===== config.mk =====
export PLATFORM = ihp-sg13g2
export DESIGN_NAME = dispatch_wide
export DESIGN_NICKNAME = d
export VERILOG_FILES = /design/src/rtl/dispatch_wide.sv
export SDC_FILE = /design/constraint.sdc
export NUM_CORES = 1
export LEC_CHECK = 0
export BUFFER_PORTS_ARGS = -buffer_cell sg13g2_buf_1
export CORE_ASPECT_RATIO = 2
export CORE_UTILIZATION = 32
export DETAILED_ROUTE_END_ITERATION = 8
export GPL_ROUTABILITY_DRIVEN = 0
export SYNTH_ARGS = -nofsm -noshare
export SYNTH_HDL_FRONTEND = slang
export SYNTH_SLANG_ARGS = --single-unit
export TNS_END_PERCENT = 10

===== constraint.sdc =====
create_clock -name clk -period 4.7 [get_ports clk]
set_input_delay 0.47 -clock clk [delete_from_list [all_inputs] [get_ports clk]]
set_output_delay 0.47 -clock clk [all_outputs]
set_load 0.005 [all_outputs]

===== src/rtl/dispatch_wide.sv =====
// ---------------------------------------------------------------------------
// dispatch_wide
//   N-lane in-order dispatch stage. Decoded instructions are buffered in a
//   small circular queue. Each cycle an in-order prefix of up to WIDTH queue
//   entries is renamed through the RAT and free list, given ROB indices and
//   handed to the reservation stations. Source operands that depend on an
//   older instruction in the same dispatch group are bypassed from that
//   lane's newly allocated physical register.
//
// Optional feature macro: DISPATCH_PERF_EN
//   When defined, adds saturating 32-bit counters perf_dispatched (number of
//   instructions dispatched) and perf_stall (cycles with stall_dispatch=1).
//
// Ports
//   clk, rst            clock, asynchronous active-low reset
//   flush               branch-recovery flush, empties the queue
//   in_valid/in_inst    decode lanes (contiguous from lane 0) / in_ready
//   rs1/rs2_archreg     RAT read addresses, rs1/rs2_mapping RAT read data
//   rename_en, rat_arch_dst, rat_phys_dst   RAT write port per lane
//   fl_count, preg_addr, preg_request       free-list interface
//   rob_free, rob_idx, rob_pkt              ROB interface
//   res_full, res_entry_out                 reservation-station interface
//   stall_dispatch      queue non-empty but nothing dispatched
// ---------------------------------------------------------------------------
package dispatch_wide_pkg;
    localparam int ARCH_WIDTH       = 5;
    localparam int PHYS_WIDTH       = 6;
    localparam int ROB_ADDR_WIDTH   = 4;
    localparam int NUM_RES_STATIONS = 4;
    localparam int RES_ID_WIDTH     = 2;

    typedef struct packed {
        logic                      i_valid;
        logic [7:0]                opcode;
        logic                      i_uses_rd;
        logic [ARCH_WIDTH-1:0]     rd_addr;
        logic [ARCH_WIDTH-1:0]     rs1_addr;
        logic [ARCH_WIDTH-1:0]     rs2_addr;
        logic [PHYS_WIDTH-1:0]     rd_paddr;
        logic [PHYS_WIDTH-1:0]     rs1_paddr;
        logic [PHYS_WIDTH-1:0]     rs2_paddr;
        logic [RES_ID_WIDTH-1:0]   res_id;
        logic [ROB_ADDR_WIDTH-1:0] i_rob_idx;
    } instr_pkt;

    typedef struct packed {
        instr_pkt inst;
        logic     valid;
        logic     stall;
    } res_entry;
endpackage

module dispatch_wide
    import dispatch_wide_pkg::*;
#(
    parameter int WIDTH  = 2,
    parameter int QDEPTH = 8
) (
    input  logic                                   clk,
    input  logic                                   rst,
    input  logic                                   flush,
    input  logic [WIDTH-1:0]                       in_valid,
    input  instr_pkt [WIDTH-1:0]                   in_inst,
    output logic                                   in_ready,
    output logic [WIDTH-1:0][ARCH_WIDTH-1:0]       rs1_archreg,
    output logic [WIDTH-1:0][ARCH_WIDTH-1:0]       rs2_archreg,
    input  logic [WIDTH-1:0][PHYS_WIDTH-1:0]       rs1_mapping,
    input  logic [WIDTH-1:0][PHYS_WIDTH-1:0]       rs2_mapping,
    output logic [WIDTH-1:0]                       rename_en,
    output logic [WIDTH-1:0][ARCH_WIDTH-1:0]       rat_arch_dst,
    output logic [WIDTH-1:0][PHYS_WIDTH-1:0]       rat_phys_dst,
    input  logic [PHYS_WIDTH:0]                    fl_count,
    input  logic [WIDTH-1:0][PHYS_WIDTH-1:0]       preg_addr,
    output logic [WIDTH-1:0]                       preg_request,
    input  logic [ROB_ADDR_WIDTH:0]                rob_free,
    input  logic [ROB_ADDR_WIDTH-1:0]              rob_idx,
    output instr_pkt [WIDTH-1:0]                   rob_pkt,
    input  logic [NUM_RES_STATIONS-1:0]            res_full,
    output res_entry [WIDTH-1:0]                   res_entry_out,
`ifdef DISPATCH_PERF_EN
    output logic [31:0]                            perf_dispatched,
    output logic [31:0]                            perf_stall,
`endif
    output logic                                   stall_dispatch
);

    localparam int PW  = $clog2(QDEPTH);
    localparam int CW  = PW + 1;
    localparam int RW  = ROB_ADDR_WIDTH + 1;
    localparam int FLW = PHYS_WIDTH + 1;

    instr_pkt                         queueMem [QDEPTH];
    logic [PW-1:0]                    head_q, head_d, tail_q, tail_d;
    logic [CW-1:0]                    count_q, count_d;
    logic [CW-1:0]                    enqCnt, enqAccepted, deqCnt;
    logic                             doEnq;

    instr_pkt [WIDTH-1:0]             cand;
    logic [WIDTH-1:0]                 needsRd, dispLane, dstUsed;
    logic [WIDTH-1:0][PHYS_WIDTH-1:0] physDst, rs1Phys, rs2Phys;
    logic [NUM_RES_STATIONS-1:0]      stationUsed;
    logic                             dispOk;
    int                               rdNum;

    // Space check uses the registered count only, so a full queue never
    // depends combinationally on this cycle's dispatch decision.
    assign in_ready = (CW'(QDEPTH) - count_q) >= CW'(WIDTH);
    assign doEnq    = in_ready && !flush;

    // Decode lanes are contiguous from lane 0, so the popcount of in_valid
    // is also the index bound of the lanes to write.
    always_comb begin
        enqCnt = '0;
        for (int k = 0; k < WIDTH; k++) begin
            enqCnt = enqCnt + CW'(in_valid[k]);
        end
        enqAccepted = doEnq ? enqCnt : '0;
    end

    // Queue storage; contents need no reset because count_q qualifies them.
    always_ff @(posedge clk) begin
        if (doEnq) begin
            for (int k = 0; k < WIDTH; k++) begin
                if (CW'(k) < enqCnt) begin
                    queueMem[tail_q + PW'(k)] <= in_inst[k];
                end
            end
        end
    end

    // Dispatch selection, renaming and intra-group bypass. The lane chain
    // stops at the first lane that cannot go, keeping dispatch in order.
    always_comb begin
        dispOk        = 1'b1;
        rdNum         = 0;
        stationUsed   = '0;
        deqCnt        = '0;
        cand          = '0;
        needsRd       = '0;
        dispLane      = '0;
        dstUsed       = '0;
        physDst       = '0;
        rs1Phys       = '0;
        rs2Phys       = '0;
        rename_en     = '0;
        preg_request  = '0;
        rs1_archreg   = '0;
        rs2_archreg   = '0;
        rat_arch_dst  = '0;
        rat_phys_dst  = '0;
        rob_pkt       = '0;
        res_entry_out = '0;
        for (int k = 0; k < WIDTH; k++) begin
            cand[k]        = queueMem[head_q + PW'(k)];
            needsRd[k]     = cand[k].i_uses_rd && (cand[k].rd_addr != '0);
            rs1_archreg[k] = cand[k].rs1_addr;
            rs2_archreg[k] = cand[k].rs2_addr;

            // Free-list slot j goes to the j-th renaming lane of this group.
            for (int j = 0; j < WIDTH; j++) begin
                if (j == rdNum) physDst[k] = preg_addr[j];
            end

            dispOk = dispOk && !flush
                   && (CW'(k) < count_q)
                   && (rob_free > RW'(k))
                   && (FLW'(rdNum + (needsRd[k] ? 1 : 0)) <= fl_count)
                   && !res_full[cand[k].res_id]
                   && !stationUsed[cand[k].res_id];
            dispLane[k] = dispOk;

            if (dispOk) begin
                deqCnt                      = deqCnt + CW'(1);
                stationUsed[cand[k].res_id] = 1'b1;
                if (needsRd[k]) begin
                    rename_en[k] = 1'b1;
                    dstUsed[k]   = 1'b1;
                    for (int j = 0; j < WIDTH; j++) begin
                        if (j == rdNum) preg_request[j] = 1'b1;
                    end
                    rdNum = rdNum + 1;
                end
            end

            // Ascending scan so the youngest older producer overrides.
            rs1Phys[k] = rs1_mapping[k];
            rs2Phys[k] = rs2_mapping[k];
            for (int j = 0; j < k; j++) begin
                if (dstUsed[j] && (cand[j].rd_addr == cand[k].rs1_addr)) rs1Phys[k] = physDst[j];
                if (dstUsed[j] && (cand[j].rd_addr == cand[k].rs2_addr)) rs2Phys[k] = physDst[j];
            end

            rat_arch_dst[k]       = cand[k].rd_addr;
            rat_phys_dst[k]       = physDst[k];
            rob_pkt[k]            = cand[k];
            rob_pkt[k].i_valid    = dispLane[k];
            rob_pkt[k].rd_paddr   = dstUsed[k] ? physDst[k] : '0;
            rob_pkt[k].rs1_paddr  = rs1Phys[k];
            rob_pkt[k].rs2_paddr  = rs2Phys[k];
            rob_pkt[k].i_rob_idx  = rob_idx + ROB_ADDR_WIDTH'(k);
            res_entry_out[k].inst  = rob_pkt[k];
            res_entry_out[k].valid = 1'b0;
            res_entry_out[k].stall = 1'b0;
        end
    end

    assign stall_dispatch = (count_q != '0) && (deqCnt == '0);

    // Pointer and occupancy next-state; flush discards everything.
    always_comb begin
        head_d  = head_q + PW'(deqCnt);
        tail_d  = tail_q + PW'(enqAccepted);
        count_d = count_q + enqAccepted - deqCnt;
        if (flush) begin
            head_d  = '0;
            tail_d  = '0;
            count_d = '0;
        end
    end

    always_ff @(posedge clk or negedge rst) begin
        if (!rst) begin
            head_q  <= '0;
            tail_q  <= '0;
            count_q <= '0;
        end else begin
            head_q  <= head_d;
            tail_q  <= tail_d;
            count_q <= count_d;
        end
    end

`ifdef DISPATCH_PERF_EN
    logic [31:0] perfDisp_q, perfStall_q;

    // Saturating event counters; flush deliberately does not clear them.
    always_ff @(posedge clk or negedge rst) begin
        if (!rst) begin
            perfDisp_q  <= '0;
            perfStall_q <= '0;
        end else begin
            if (perfDisp_q > (32'hFFFF_FFFF - 32'(deqCnt))) begin
                perfDisp_q <= '1;
            end else begin
                perfDisp_q <= perfDisp_q + 32'(deqCnt);
            end
            if (stall_dispatch && (perfStall_q != '1)) begin
                perfStall_q <= perfStall_q + 32'd1;
            end
        end
    end

    assign perf_dispatched = perfDisp_q;
    assign perf_stall      = perfStall_q;
`endif

endmodule


==> Yosys cells after proc, flatten, opt, wreduce, memory -nomap -nowiden <==
Memories as Yosys holds them, arrays and structs flattened.
Index checks and enable logic that the tools add are counted.
{ "op_classes": {"multipliers": 0, "n_addsub": 11, "n_eq_ne": 3, "reduce_logical": 28, "n_shift": 0, "n_mux": 40, "div_mod_pow": 0, "bitwise": 0, "order_cmp": 12} }
{ "op_table": {"columns": ["op", "n"], "rows": [
  ["2-to-1 mux 6 bit", 6],
  ["equality test 2 x 32 -> 1 bit, first input constant", 1],
  ["logical NOT 32 bit", 1],
  ["2-to-1 mux 1 bit", 21],
  ["logical AND 1 bit", 18],
  ["less-or-equal comparator 7 bit", 2],
  ["2-to-1 mux 4 bit", 3],
  ["equality test 5 bit", 2],
  ["greater-than comparator 5 x 1 -> 1 bit, second input constant", 2],
  ["nonzero test 5 bit", 2],
  ["adder 4 x 1 -> 4 bit, second input constant", 2],
  ["binary-select mux 1 bit (select 2 bit)", 4],
  ["< comparator 1 x 4 -> 1 bit, first input constant", 2],
  ["adder 7 x 2 -> 7 bit", 1],
  ["adder 3 x 1 -> 3 bit, second input constant", 2],
  ["< comparator 2 x 3 -> 1 bit, second input constant", 2],
  ["2-to-1 mux 2 bit", 3],
  ["2-to-1 mux 3 bit", 2],
  ["logical NOT 1 bit", 5],
  ["adder 4 x 2 -> 4 bit", 1],
  ["greater-or-equal comparator 4 x 2 -> 1 bit, second input constant", 1],
  ["logical NOT 4 bit", 1],
  ["< comparator 1 x 2 -> 1 bit, first input constant", 2],
  ["nonzero test 4 bit", 1],
  ["other kinds (7)", 7]
]} }
{ "totals": {"reg_bits": 10, "in_bits": 159, "n_memories": 1, "ramBits": 392, "word_cells": 98, "latch_bits": 0, "romBits": 0, "out_inout_bits": 248} }
{ "mem_list": {"columns": ["memory", "depth", "word_bits", "read_ports", "rd_clocked_by_memory_dff", "wr", "line", "source"], "rows": [
  ["queueMem", 8, 49, 2, 0, 2, "92", "instr_pkt queueMem [QDEPTH];"]
]} }

==> Depth between registers and ports, before layout <==
Gate-level depths: netlist of run 1.
An unclocked memory read counts as a cell.
{ "logic_depth": {"word_depth": 17, "mapped_depth": 18, "mapped_depth_nobuf": 11} }

==> Least setup slack after synthesis of run 1 <==
No wires, ideal clock.
{ "synth_path": {"kind": "reg-to-output", "startpoint": "register head_q[2]", "endpoint": "output port rob_pkt[55] in the netlist's numbering", "slack_ns": 2.214, "required_time_ns": 4.230, "path_stages_with_launch": 16, "arrival_ns": 2.016, "n_path_buf": 6, "path_cell_list": "dfrbpq_1 buf_8 buf_16 mux2_1 mux4_1 mux4_1 or4_1 buf_4 or2_1 buf_4 inv_8 nand2_2 nor4_2 buf_4 mux2_1 buf_1"} }
{ "synth_lines": {"columns": ["element", "line", "source"], "rows": [
  ["start, declared", "93", "logic [PW-1:0] head_q, head_d, tail_q, tail_d;"],
  ["start signal, assigned", "223", "head_q <= '0;"],
  ["start signal, assigned", "227", "head_q <= head_d;"],
  ["end, declared", "77", "output instr_pkt [WIDTH-1:0] rob_pkt,"]
]} }

==> impl_metrics.json, run 1 <==
{
  "critical-path-top-delay-family": "simple AND/OR/NAND/NOR gates",
  "num_tap_cells": 0,
  "ys_ff_latch": 218,
  "setup_violations": 0,
  "share_of_the_clock_period_used_by_the_worst_path_after_layout_pct": 80.53,
  "crit_path_cell_trace": "buf_1, and2_1, xnor2_1, buf_2, mux4_1, xnor2_1, nand3_1, nor4_2, mux2_1, buf_1",
  "setup.worst_path.end_class": "output pin",
  "detail_route.wirelength_um": 72450,
  "hold_viol_final": 0,
  "wl_metal4_um": 4333,
  "numPortBuffers": 320,
  "combPwrFrac_pct": 33.6,
  "critPathArrivalTime_ns": 3.31,
  "synth.yosys.seq_area_share_pct": 39.32,
  "cp_peak_stage_delay_ns": 0.64,
  "ys_types": 42,
  "drt.antenna.violating_nets": 0,
  "hold_class": "reg2reg",
  "numPlacedInstances": 2098,
  "drc_errors": 0,
  "die_area_um2": 107700,
  "result_of_the_run": "finished clean",
  "cts.sinks": 218,
  "rows": 108,
  "multi_input_area_um2": 13180,
  "initial_antenna_violation_count": 0,
  "sequential_cell_area_um2": 10680,
  "post-layout-total-power_mw": 7.807,
  "final_util_pct": 36.51,
  "final.min_clock_period_ns": 3.785,
  "cts_inserted_buffers": 33,
  "maxCapViolations": 0,
  "max_freq_mhz": 264.2,
  "synth.yosys.warnings": 1,
  "routed_wire_length_per_instance_um": 33.98,
  "setup_repair_after_global_routing_missed_its_margin": "false",
  "drt_iter0_drc": 895,
  "switching_share_pct": 27.95,
  "first_pass_iters": 5,
  "cp_num_buf_inv": 3,
  "clk_latency_ns": 0.26,
  "floorplan.io_pins": 407,
  "slew_violations": 0,
  "path_max_fanout": 8,
  "layout.cells.most_common": "sg13g2_buf_1",
  "critical_path_class": "reg2out",
  "clock_power_share_pct": 21.0,
  "total_leakage_power_nw": 3463,
  "finish.net_count": 2292,
  "total_number_of_vias": 13490,
  "power.ir.vdd_worst_uv": 3801,
  "global_route_wire_length_before_repair_um": 104200,
  "layout-drive-gt1-share_pct": 2.486,
  "grt_use_total_pct": 8.567,
  "drv_fanout": 0,
  "cts_tree": "built",
  "total_length_of_routed_metal3_wires_um": 30810,
  "dp_hpwl_um": 57560,
  "power.internal_mw": 5.621,
  "grt_overflow": 0,
  "power_per_cell_area_nw_per_um2": 255.0,
  "critPathRequiredTime_ns": 4.23,
  "fillerInstances": 5392,
  "cts-root-to-sink-buffers": 3,
  "syn_area_per_cell_um2": 15.31,
  "proportion_of_power_drawn_by_flip_flops_and_latches_pct": 45.4,
  "fp.coreArea_um2": 83870,
  "die_y_um": 447.0,
  "cts_resized": 0,
  "post_layout_nonfiller_instances": 2132,
  "num_antenna_cells": 0,
  "p_sw_mw": 2.182,
  "wirelength_metal2_um": 37250,
  "htree_levels": 2,
  "vias_per_cell": 6.329,
  "most-common-layout-cells": "473 x sg13g2_buf_1, 276 x sg13g2_nand2_1, 218 x sg13g2_dfrbpq_1",
  "crit_path_top_delay_cell": "sg13g2_xnor2_1",
  "timing_worst_slew_pin_value_ns": 0.8213,
  "worst_setup_path_start_kind": "flip-flop",
  "postCtsSetupBuffers": 0,
  "relSlewSlack_pct": 67.25,
  "ys.flop_type": "sg13g2_dfrbpq_1",
  "worst_clock_skew_ns": 0.007447,
  "syn_to_final_growth_pct": 12.73,
  "initial_core_util_pct": 32.39,
  "syn-cell-area_um2": 27160,
  "dieWidth_um": 241.0,
  "setup_total_negative_slack_ns": 0,
  "pin_count_of_the_biggest_net_entering_global_routing": 9,
  "root_buffer": "sg13g2_buf_16",
  "worst_setup_hold_path_clk_slew_ns": 0.03,
  "first_global_vias": 12940,
  "cts_hold_buffers": 0,
  "post_synthesis_cells": 1774
}
## metrics by stage
stage | setup slack (ns) | hold slack, ns | cell area (um2)
floorplan | 2.214 | 0.2605 | 28690
global placement | 1.217 | 0.2704 | 29080
detailed placement | 1.156 | 0.2734 | 29080
CTS | 0.8466 | 0.2806 | 30620
global route | 0.6523 | 0.3013 | 30620
finish | 0.9151 | 0.2810 | 30620
## area by class of cell
type	count	area share, %
Clock buffer	34	5.037
Inverter	33	0.6755
Multi-Input combinational cell	1158	43.04
Sequential cell	218	34.88
Tie cell	212	5.025
Timing Repair Buffer	477	11.35
## registers in the layout, indices dropped and copies added (netlist names)
register	count
count_q	4
head_q	3
tail_q	3
queueMem	208
## synth_stat cells (2+ instances only)
cell	number	area share, %
sg13g2_nor3_2	2	0.12
sg13g2_xor2_1	8	0.43
sg13g2_or2_1	6	0.20
sg13g2_nand3b_1	7	0.33
sg13g2_buf_16	2	0.33
sg13g2_inv_2	2	0.053
sg13g2_nor3_1	8	0.27
sg13g2_or4_1	2	0.11
sg13g2_buf_4	14	0.75
sg13g2_nand2b_1	3	0.10
sg13g2_nand4_1	2	0.080
sg13g2_nor2b_1	125	4.2
sg13g2_buf_1	294	7.9
sg13g2_nand2_1	276	7.4
sg13g2_o21ai_1	136	4.5
sg13g2_nand3_1	9	0.30
sg13g2_nor4_2	3	0.24
sg13g2_a21oi_2	2	0.11
sg13g2_a21o_1	4	0.19
sg13g2_a22oi_1	104	4.2
sg13g2_and3_1	4	0.19
sg13g2_and2_1	25	0.84
sg13g2_inv_4	2	0.080
sg13g2_or3_1	5	0.23
sg13g2_xnor2_1	19	1.0
sg13g2_buf_8	12	1.0
sg13g2_mux2_1	133	8.9
sg13g2_nor4_1	4	0.16
sg13g2_buf_2	41	1.4
sg13g2_a221oi_1	9	0.48
sg13g2_dfrbpq_1	218	39
sg13g2_a21oi_1	147	4.9
sg13g2_inv_1	28	0.56
sg13g2_nor2_1	59	1.6
sg13g2_mux4_1	52	7.3
## power by group through the flow
stage | Clock [mW] | Combinational [mW] | Sequential, mW
3_3_place_gp | 0 | 2.60 | 3.54
5_1_grt | 1.71 | 2.91 | 3.59
6_report | 1.64 | 2.62 | 3.55
4_1_cts | 1.64 | 2.67 | 3.54
2_1_floorplan | 0 | 1.97 | 3.46
3_5_place_dp | 0 | 2.65 | 3.56
## cells by family (layout without fill, tap and decap cells)
kind of cell	Yosys count	after routing	share of synthesized area [%]
and+or+nand+nor	543	543	16.43
AOI/OAI and AO/OA	402	402	14.38
buffers and inverters	396	544	12.11
DFF	218	218	39.32
muxes	186	186	16.25
xor gates and xnor gates	27	27	1.443
other	2	212	0.05345
## worst min-delay path, stage by stage (launching register included)
cell	delay, ns
sg13g2_dfrbpq_1	0.17
sg13g2_nand2_1	0.04
sg13g2_o21ai_1	0.04
## final timing paths
kind	start	to	slack [ns]	cells past startpoint
hold reg to reg	queueMem[3][5]	queueMem[3][5]	0.28	2
setup reg to reg	head_q[0]	count_q[3]	1.62	12
hold / removal	queueMem[3][5]	queueMem[3][5]	0.28	2
max in group asynchronous	rst	head_q[1]	3.94	2
min in group asynchronous	rst	count_q[2]	0.53	1
setup / recovery	head_q[0]	rob_pkt[56]	0.92	10
## layer usage
metal   share of wire [%]  vias up  track usage [%]
Metal5              0.072        -                0
Metal4                6.0        7           0.4411
Metal3                 43      524            12.58
Metal2                 51     6336            22.20
Metal1                  -     6627                -
Note: power is estimated with default switching activity, not from simulation.
==> inputs of run 2 (changes only) <==
- ABC_AREA: unset -> 1
- clock period: 4.7 -> 3.4 ns (I/O delays scaled with it)
==> impl_metrics.json, run 2 <==
{
  "cp_num_buf_inv": 6,
  "netlist.area_leader.share_pct": 39.08,
  "rows": 108,
  "grt_use_total_pct": 10.37,
  "htree_levels": 2,
  "cts_tree": "built",
  "root_buffer": "sg13g2_buf_16",
  "critPathRequiredTime_ns": 3.06,
  "largest_reg_flops": 208,
  "vias_per_cell": 6.574,
  "cts-root-to-sink-buffers": 3,
  "finish.instance_area_um2": 31230,
  "global_route_wire_length_before_repair_um": 125500,
  "finish.net_count": 2739,
  "placed_area_um2": 29620,
  "critPathMostFrequentCell": "sg13g2_buf_1",
  "slew_violations": 0,
  "first_pass_iters": 5,
  "critical_path_class": "reg2out",
  "worst_setup_hold_path_clk_slew_ns": 0.03,
  "worst_clock_skew_ns": 0.005606,
  "numPortBuffers": 320,
  "netlist_top_cells_area": "sg13g2_dfrbpq_1 39%, sg13g2_o21ai_1 12%, sg13g2_nand2_1 7.9%",
  "share_of_the_clock_period_used_by_the_worst_path_after_layout_pct": 90.42,
  "power_per_cell_area_nw_per_um2": 385.3,
  "routed_wire_length_per_instance_um": 34.37,
  "dp_hpwl_um": 71690,
  "syn_area_per_cell_um2": 12.66,
  "crit_path_cell_trace": "buf_4, inv_8, nor2_2, buf_2, buf_1, a22oi_1, and2_1, a22oi_1, xnor2_1, nor4_2, nand3_1, buf_1, o21ai_1, buf_1",
  "crit_path_top_delay_cell": "sg13g2_dfrbpq_1",
  "worst_setup_path_start_kind": "flip-flop",
  "setup.worst_path.end_class": "output pin",
  "syn-cell-area_um2": 27330,
  "ys.flop_type": "sg13g2_dfrbpq_1",
  "power.ir.vdd_worst_uv": 9978,
  "floorplan.io_pins": 407,
  "syn_to_final_growth_pct": 14.27,
  "setup_total_negative_slack_ns": 0,
  "drt_iter0_drc": 1714,
  "first_global_vias": 15350,
  "drt.antenna.violating_nets": 0,
  "num_tap_cells": 0,
  "initial_core_util_pct": 32.51,
  "layout-drive-gt1-share_pct": 4.226,
  "hold_class": "in2async",
  "num_antenna_cells": 0,
  "synth.yosys.seq_area_share_pct": 39.08,
  "die_y_um": 448.3,
  "max_freq_mhz": 325.3,
  "setup_repair_after_global_routing_missed_its_margin": "false",
  "maxCapViolations": 0,
  "reg.largest.list": "queueMem x208, count_q x4",
  "synthDominantAreaCellType": "sg13g2_dfrbpq_1",
  "detail_route.wirelength_um": 88640,
  "largest_register": "queueMem",
  "hold_viol_final": 0,
  "cp_peak_stage_delay_ns": 0.29,
  "layout.cells.most_common": "sg13g2_buf_1",
  "dieWidth_um": 241.7,
  "fp.coreArea_um2": 84060,
  "cts.sinks": 218,
  "ys_types": 39,
  "total_number_of_vias": 16950,
  "setup_violations": 0,
  "result_of_the_run": "finished clean",
  "die_area_um2": 108300,
  "pin_count_of_the_biggest_net_entering_global_routing": 9,
  "drc_errors": 0,
  "final.min_clock_period_ns": 3.074,
  "synth_commonest_cells": "361 x sg13g2_o21ai_1, 299 x sg13g2_nand2_1, 295 x sg13g2_buf_1",
  "relSlewSlack_pct": 75.64,
  "path_max_fanout": 8,
  "grt_overflow": 0,
  "clk_latency_ns": 0.26,
  "post_synthesis_cells": 2159,
  "cts_inserted_buffers": 33,
  "ys_ff_latch": 218,
  "timing_worst_slew_pin_value_ns": 0.6108,
  "critical-path-top-delay-family": "buffers and inverters",
  "most-common-layout-cells": "515 x sg13g2_buf_1, 361 x sg13g2_o21ai_1, 299 x sg13g2_nand2_1",
  "total_leakage_power_nw": 3422,
  "initial_antenna_violation_count": 0,
  "synthMostInstantiatedCell": "sg13g2_o21ai_1",
  "synth.yosys.warnings": 1,
  "drv_fanout": 0,
  "critPathArrivalTime_ns": 2.73
}
## run 2: changes by cell type after synthesis, moves of 71 or more
cell and delta:
sg13g2_o21ai_1 +225, sg13g2_inv_1 +209, sg13g2_mux2_1 -132, sg13g2_nand3_1 +132
sg13g2_nor2b_1 -111, sg13g2_nor2_1 +71
## run 2: power by group
group	switching (mW)	total (mW)	internal, mW
sequential	0.500	5.23	4.73
combinational	2.82	4.52	1.71
clock	0.817	2.28	1.46
total	4.13	12.0	7.90
## run 2: worst paths after layout
| check | startpoint | endpoint | slack [ns] | cells after the start |
|---|---|---|---|---|
| worst max-delay path | head_q[1] | rob_pkt[66] | 0.33 | 14 |
| worst min-delay path | rst | count_q[3] | 0.29 | 1 |
| worst max register to register | head_q[1] | count_q[3] | 0.60 | 24 |
| worst min register to register | queueMem[1][38] | queueMem[1][38] | 0.31 | 2 |
| max in group asynchronous | rst | tail_q[2] | 2.80 | 2 |
| min in group clk | flush | tail_q[2] | 0.31 | 2 |
## run 2: routing by layer
layer | up-vias | GRT usage, % | wire (um)
Metal5 | - | 0 | 103
Metal4 | 25 | 1.342 | 10760
Metal3 | 1267 | 14.56 | 36450
Metal2 | 7822 | 26.84 | 41320
Metal1 | 7840 | - | -
## run 2: timing repair
item | CTS | global route
hold buffers | 0 | 0
gates resized for setup | 0 | 6
endpoints found under the setup margin | 0 | 41
setup buffers | 0 | 5
## run 2: final cells by class
| type | count | area, um2 |
|---|---|---|
| Clock buffer | 34 | 1542 |
| Fill cell | 5538 | 52830 |
| Inverter | 247 | 1408 |
| Multi-Input combinational cell | 1337 | 12170 |
| Sequential cell | 218 | 10680 |
| Tie cell | 212 | 1539 |
| Timing Repair Buffer | 531 | 3888 |
## run 2: cells by family (layout without fill, tap and decap cells)
group	Yosys count	after routing	synth area share, %
buffers and inverters	602	812	16.40
flip-flops	218	218	39.08
AND/OR/NAND/NOR	687	687	20.60
AO/OA/AOI/OAI	631	631	22.84
XOR/XNOR	18	18	0.9561
multiplexers	1	1	0.06640
other	2	212	0.05312
## run 2: through the flow
stage	setup WS (ns)	instances	hold slack [ns]	util, %	power (mW)
2_1_floorplan	1.254	2369	0.2788	-	8.063
3_3_place_gp	0.4042	2540	0.3008	35.24	9.692
3_5_place_dp	0.3440	2540	0.3045	35.24	9.792
4_1_cts	0.02468	2574	0.2556	37.07	12.06
5_1_grt	0.02473	2579	0.2566	37.15	12.75
6_report	0.3257	2579	0.2861	37.15	12.03
==> inputs of run 3 (changes only) <==
- REMOVE_ABC_BUFFERS: unset -> 1
==> impl_metrics.json, run 3 (same netlist as run 2, synthesis figures left out) <==
{
  "finish.net_count": 2745,
  "result_of_the_run": "finished clean",
  "fp.coreArea_um2": 84060,
  "worst_setup_hold_path_clk_slew_ns": 0.02,
  "worst_setup_path_start_kind": "flip-flop",
  "numPortBuffers": 320,
  "post-place-ws_ns": 0.3236,
  "max_freq_mhz": 321.8,
  "timing_worst_slew_pin_value_ns": 0.6781,
  "setup.worst_path.end_class": "output pin",
  "layout-drive-gt1-share_pct": 4.526,
  "numPlacedInstances": 2548,
  "rows": 108,
  "initial_antenna_violation_count": 0,
  "worst_clock_skew_ns": 0.008956,
  "setup_slack_ns": 0.2922,
  "combPwrFrac_pct": 37.9,
  "routed_wire_length_per_instance_um": 35.24,
  "power.ir.vdd_worst_uv": 14300,
  "grt_overflow": 0,
  "num_antenna_cells": 0,
  "dieWidth_um": 241.7,
  "initial_core_util_pct": 32.51,
  "num_tap_cells": 0,
  "setup_violations": 0,
  "r2r_cell_count": 20,
  "maxCapViolations": 0,
  "proportion_of_power_drawn_by_flip_flops_and_latches_pct": 43.2,
  "cts-root-to-sink-buffers": 3,
  "switching_share_pct": 34.50,
  "final_util_pct": 37.25,
  "layout.cells.most_common": "sg13g2_buf_1",
  "clock_power_share_pct": 18.8,
  "floorplan.io_pins": 407,
  "syn_to_final_growth_pct": 14.57,
  "cts.sinks": 218,
  "regToRegEndpoint": "count_q[3]",
  "clk_latency_ns": 0.26,
  "grt_use_total_pct": 10.66,
  "vias_per_cell": 6.592,
  "die_area_um2": 108300,
  "post-layout-total-power_mw": 12.08,
  "total_number_of_vias": 17040,
  "power.internal_mw": 7.908,
  "hold_viol_final": 0,
  "setup.worst_path.start": "head_q[1]",
  "drv_fanout": 0,
  "power_per_cell_area_nw_per_um2": 385.7,
  "path_max_fanout": 8,
  "setup_repair_after_global_routing_missed_its_margin": "false",
  "r2r-start": "head_q[2]",
  "fillerInstances": 5591,
  "critPathRequiredTime_ns": 3.06,
  "first_pass_iters": 5,
  "root_buffer": "sg13g2_buf_16",
  "timing.critical_path.to": "res_entry_out[65]",
  "global_route_wire_length_before_repair_um": 128400,
  "hold_class": "in2async",
  "die_y_um": 448.3,
  "most-common-layout-cells": "519 x sg13g2_buf_1, 361 x sg13g2_o21ai_1, 296 x sg13g2_nand2_1",
  "dp_hpwl_um": 73150,
  "detail_route.wirelength_um": 91090,
  "drt_iter0_drc": 1704,
  "largest_register": "queueMem",
  "p_sw_mw": 4.166,
  "drc_errors": 0,
  "post_layout_nonfiller_instances": 2585,
  "drt.antenna.violating_nets": 0,
  "cts_inserted_buffers": 33,
  "critical_path_class": "reg2out",
  "share_of_the_clock_period_used_by_the_worst_path_after_layout_pct": 91.40,
  "htree_levels": 2,
  "total_leakage_power_nw": 3411,
  "largest_reg_flops": 208,
  "first_global_vias": 15740,
  "final.min_clock_period_ns": 3.108,
  "pin_count_of_the_biggest_net_entering_global_routing": 9,
  "relSlewSlack_pct": 72.96,
  "reg.largest.list": "queueMem x208, count_q x4",
  "fin_worst_hold_slack_ns": 0.2844,
  "cts_tree": "built",
  "slew_violations": 0,
  "critPathArrivalTime_ns": 2.77,
  "reg2reg_slack_ns": 0.60
}
[run 3: timing repair]
item / in CTS / in global routing
setup endpoints to repair: 2 / 40
setup buffers: 0 / 3
hold buffers: 0 / 0
endpoints found under the hold margin: 0 / 0
gates resized for setup: 1 / 9
gates cloned: 0 / 0
pin swaps: 0 / 4
[run 3: metrics by stage]
step	setup TNS (ns)	instance area (um2)
floorplan	-2.209	25780
global placement	0	29710
detailed placement	0	29710
CTS	0	31250
global route	0	31310
finish	0	31310
[run 3: worst min-delay path by stage]
stage | depth (start not counted) | endpoint
final | 1 | count_q[3]
after global routing | 1 | count_q[3]
after CTS | 1 | count_q[3]
after detailed placement | 2 | queueMem[0][24]
after global placement | 2 | queueMem[6][39]
after floorplan | 2 | queueMem[1][42]
[run 3: area by class of cell]
| cell class | count | area, um2 | share of cell area (%) |
|---|---|---|---|
| repair buffers | 537 | 3950 | 12.61 |
| multi-input cells | 1337 | 12190 | 38.94 |
| flip-flops and latches | 218 | 10680 | 34.12 |
| inverters | 247 | 1408 | 4.496 |
| clock buffers | 34 | 1542 | 4.925 |
| tie cells | 212 | 1539 | 4.913 |
[run 3: critical path: stages (launching register included)]
cell and delay, ns:
sg13g2_dfrbpq_2 0.25, sg13g2_buf_1 0.16, sg13g2_nor2_2 0.20, sg13g2_buf_2 0.20, sg13g2_buf_1 0.21, sg13g2_buf_1 0.16
sg13g2_a22oi_1 0.09, sg13g2_and2_1 0.09, sg13g2_a22oi_1 0.21, sg13g2_xnor2_1 0.13, sg13g2_nor4_2 0.19, sg13g2_nand3_1 0.09
sg13g2_buf_1 0.14, sg13g2_buf_1 0.13, sg13g2_nand2_1 0.05, sg13g2_o21ai_1 0.09, sg13g2_buf_1 0.11
[run 3: per-layer routing]
layer   track usage (%)  vias to the layer above  wire [um]
Metal5                0                        -        152
Metal3            14.66                     1236      36680
Metal4            2.399                       28      11770
Metal1                -                     7852          -
Metal2            27.00                     7925      42480
[run 3: power by group through the flow]
stage / Combinational [mW] / Sequential [mW] / Clock (mW)
finish: 4.58 / 5.22 / 2.28
global route: 5.10 / 5.29 / 2.36
CTS: 4.58 / 5.21 / 2.27
detailed placement: 4.55 / 5.23 / 0
global placement: 4.48 / 5.21 / 0
floorplan: 2.45 / 5.06 / 0
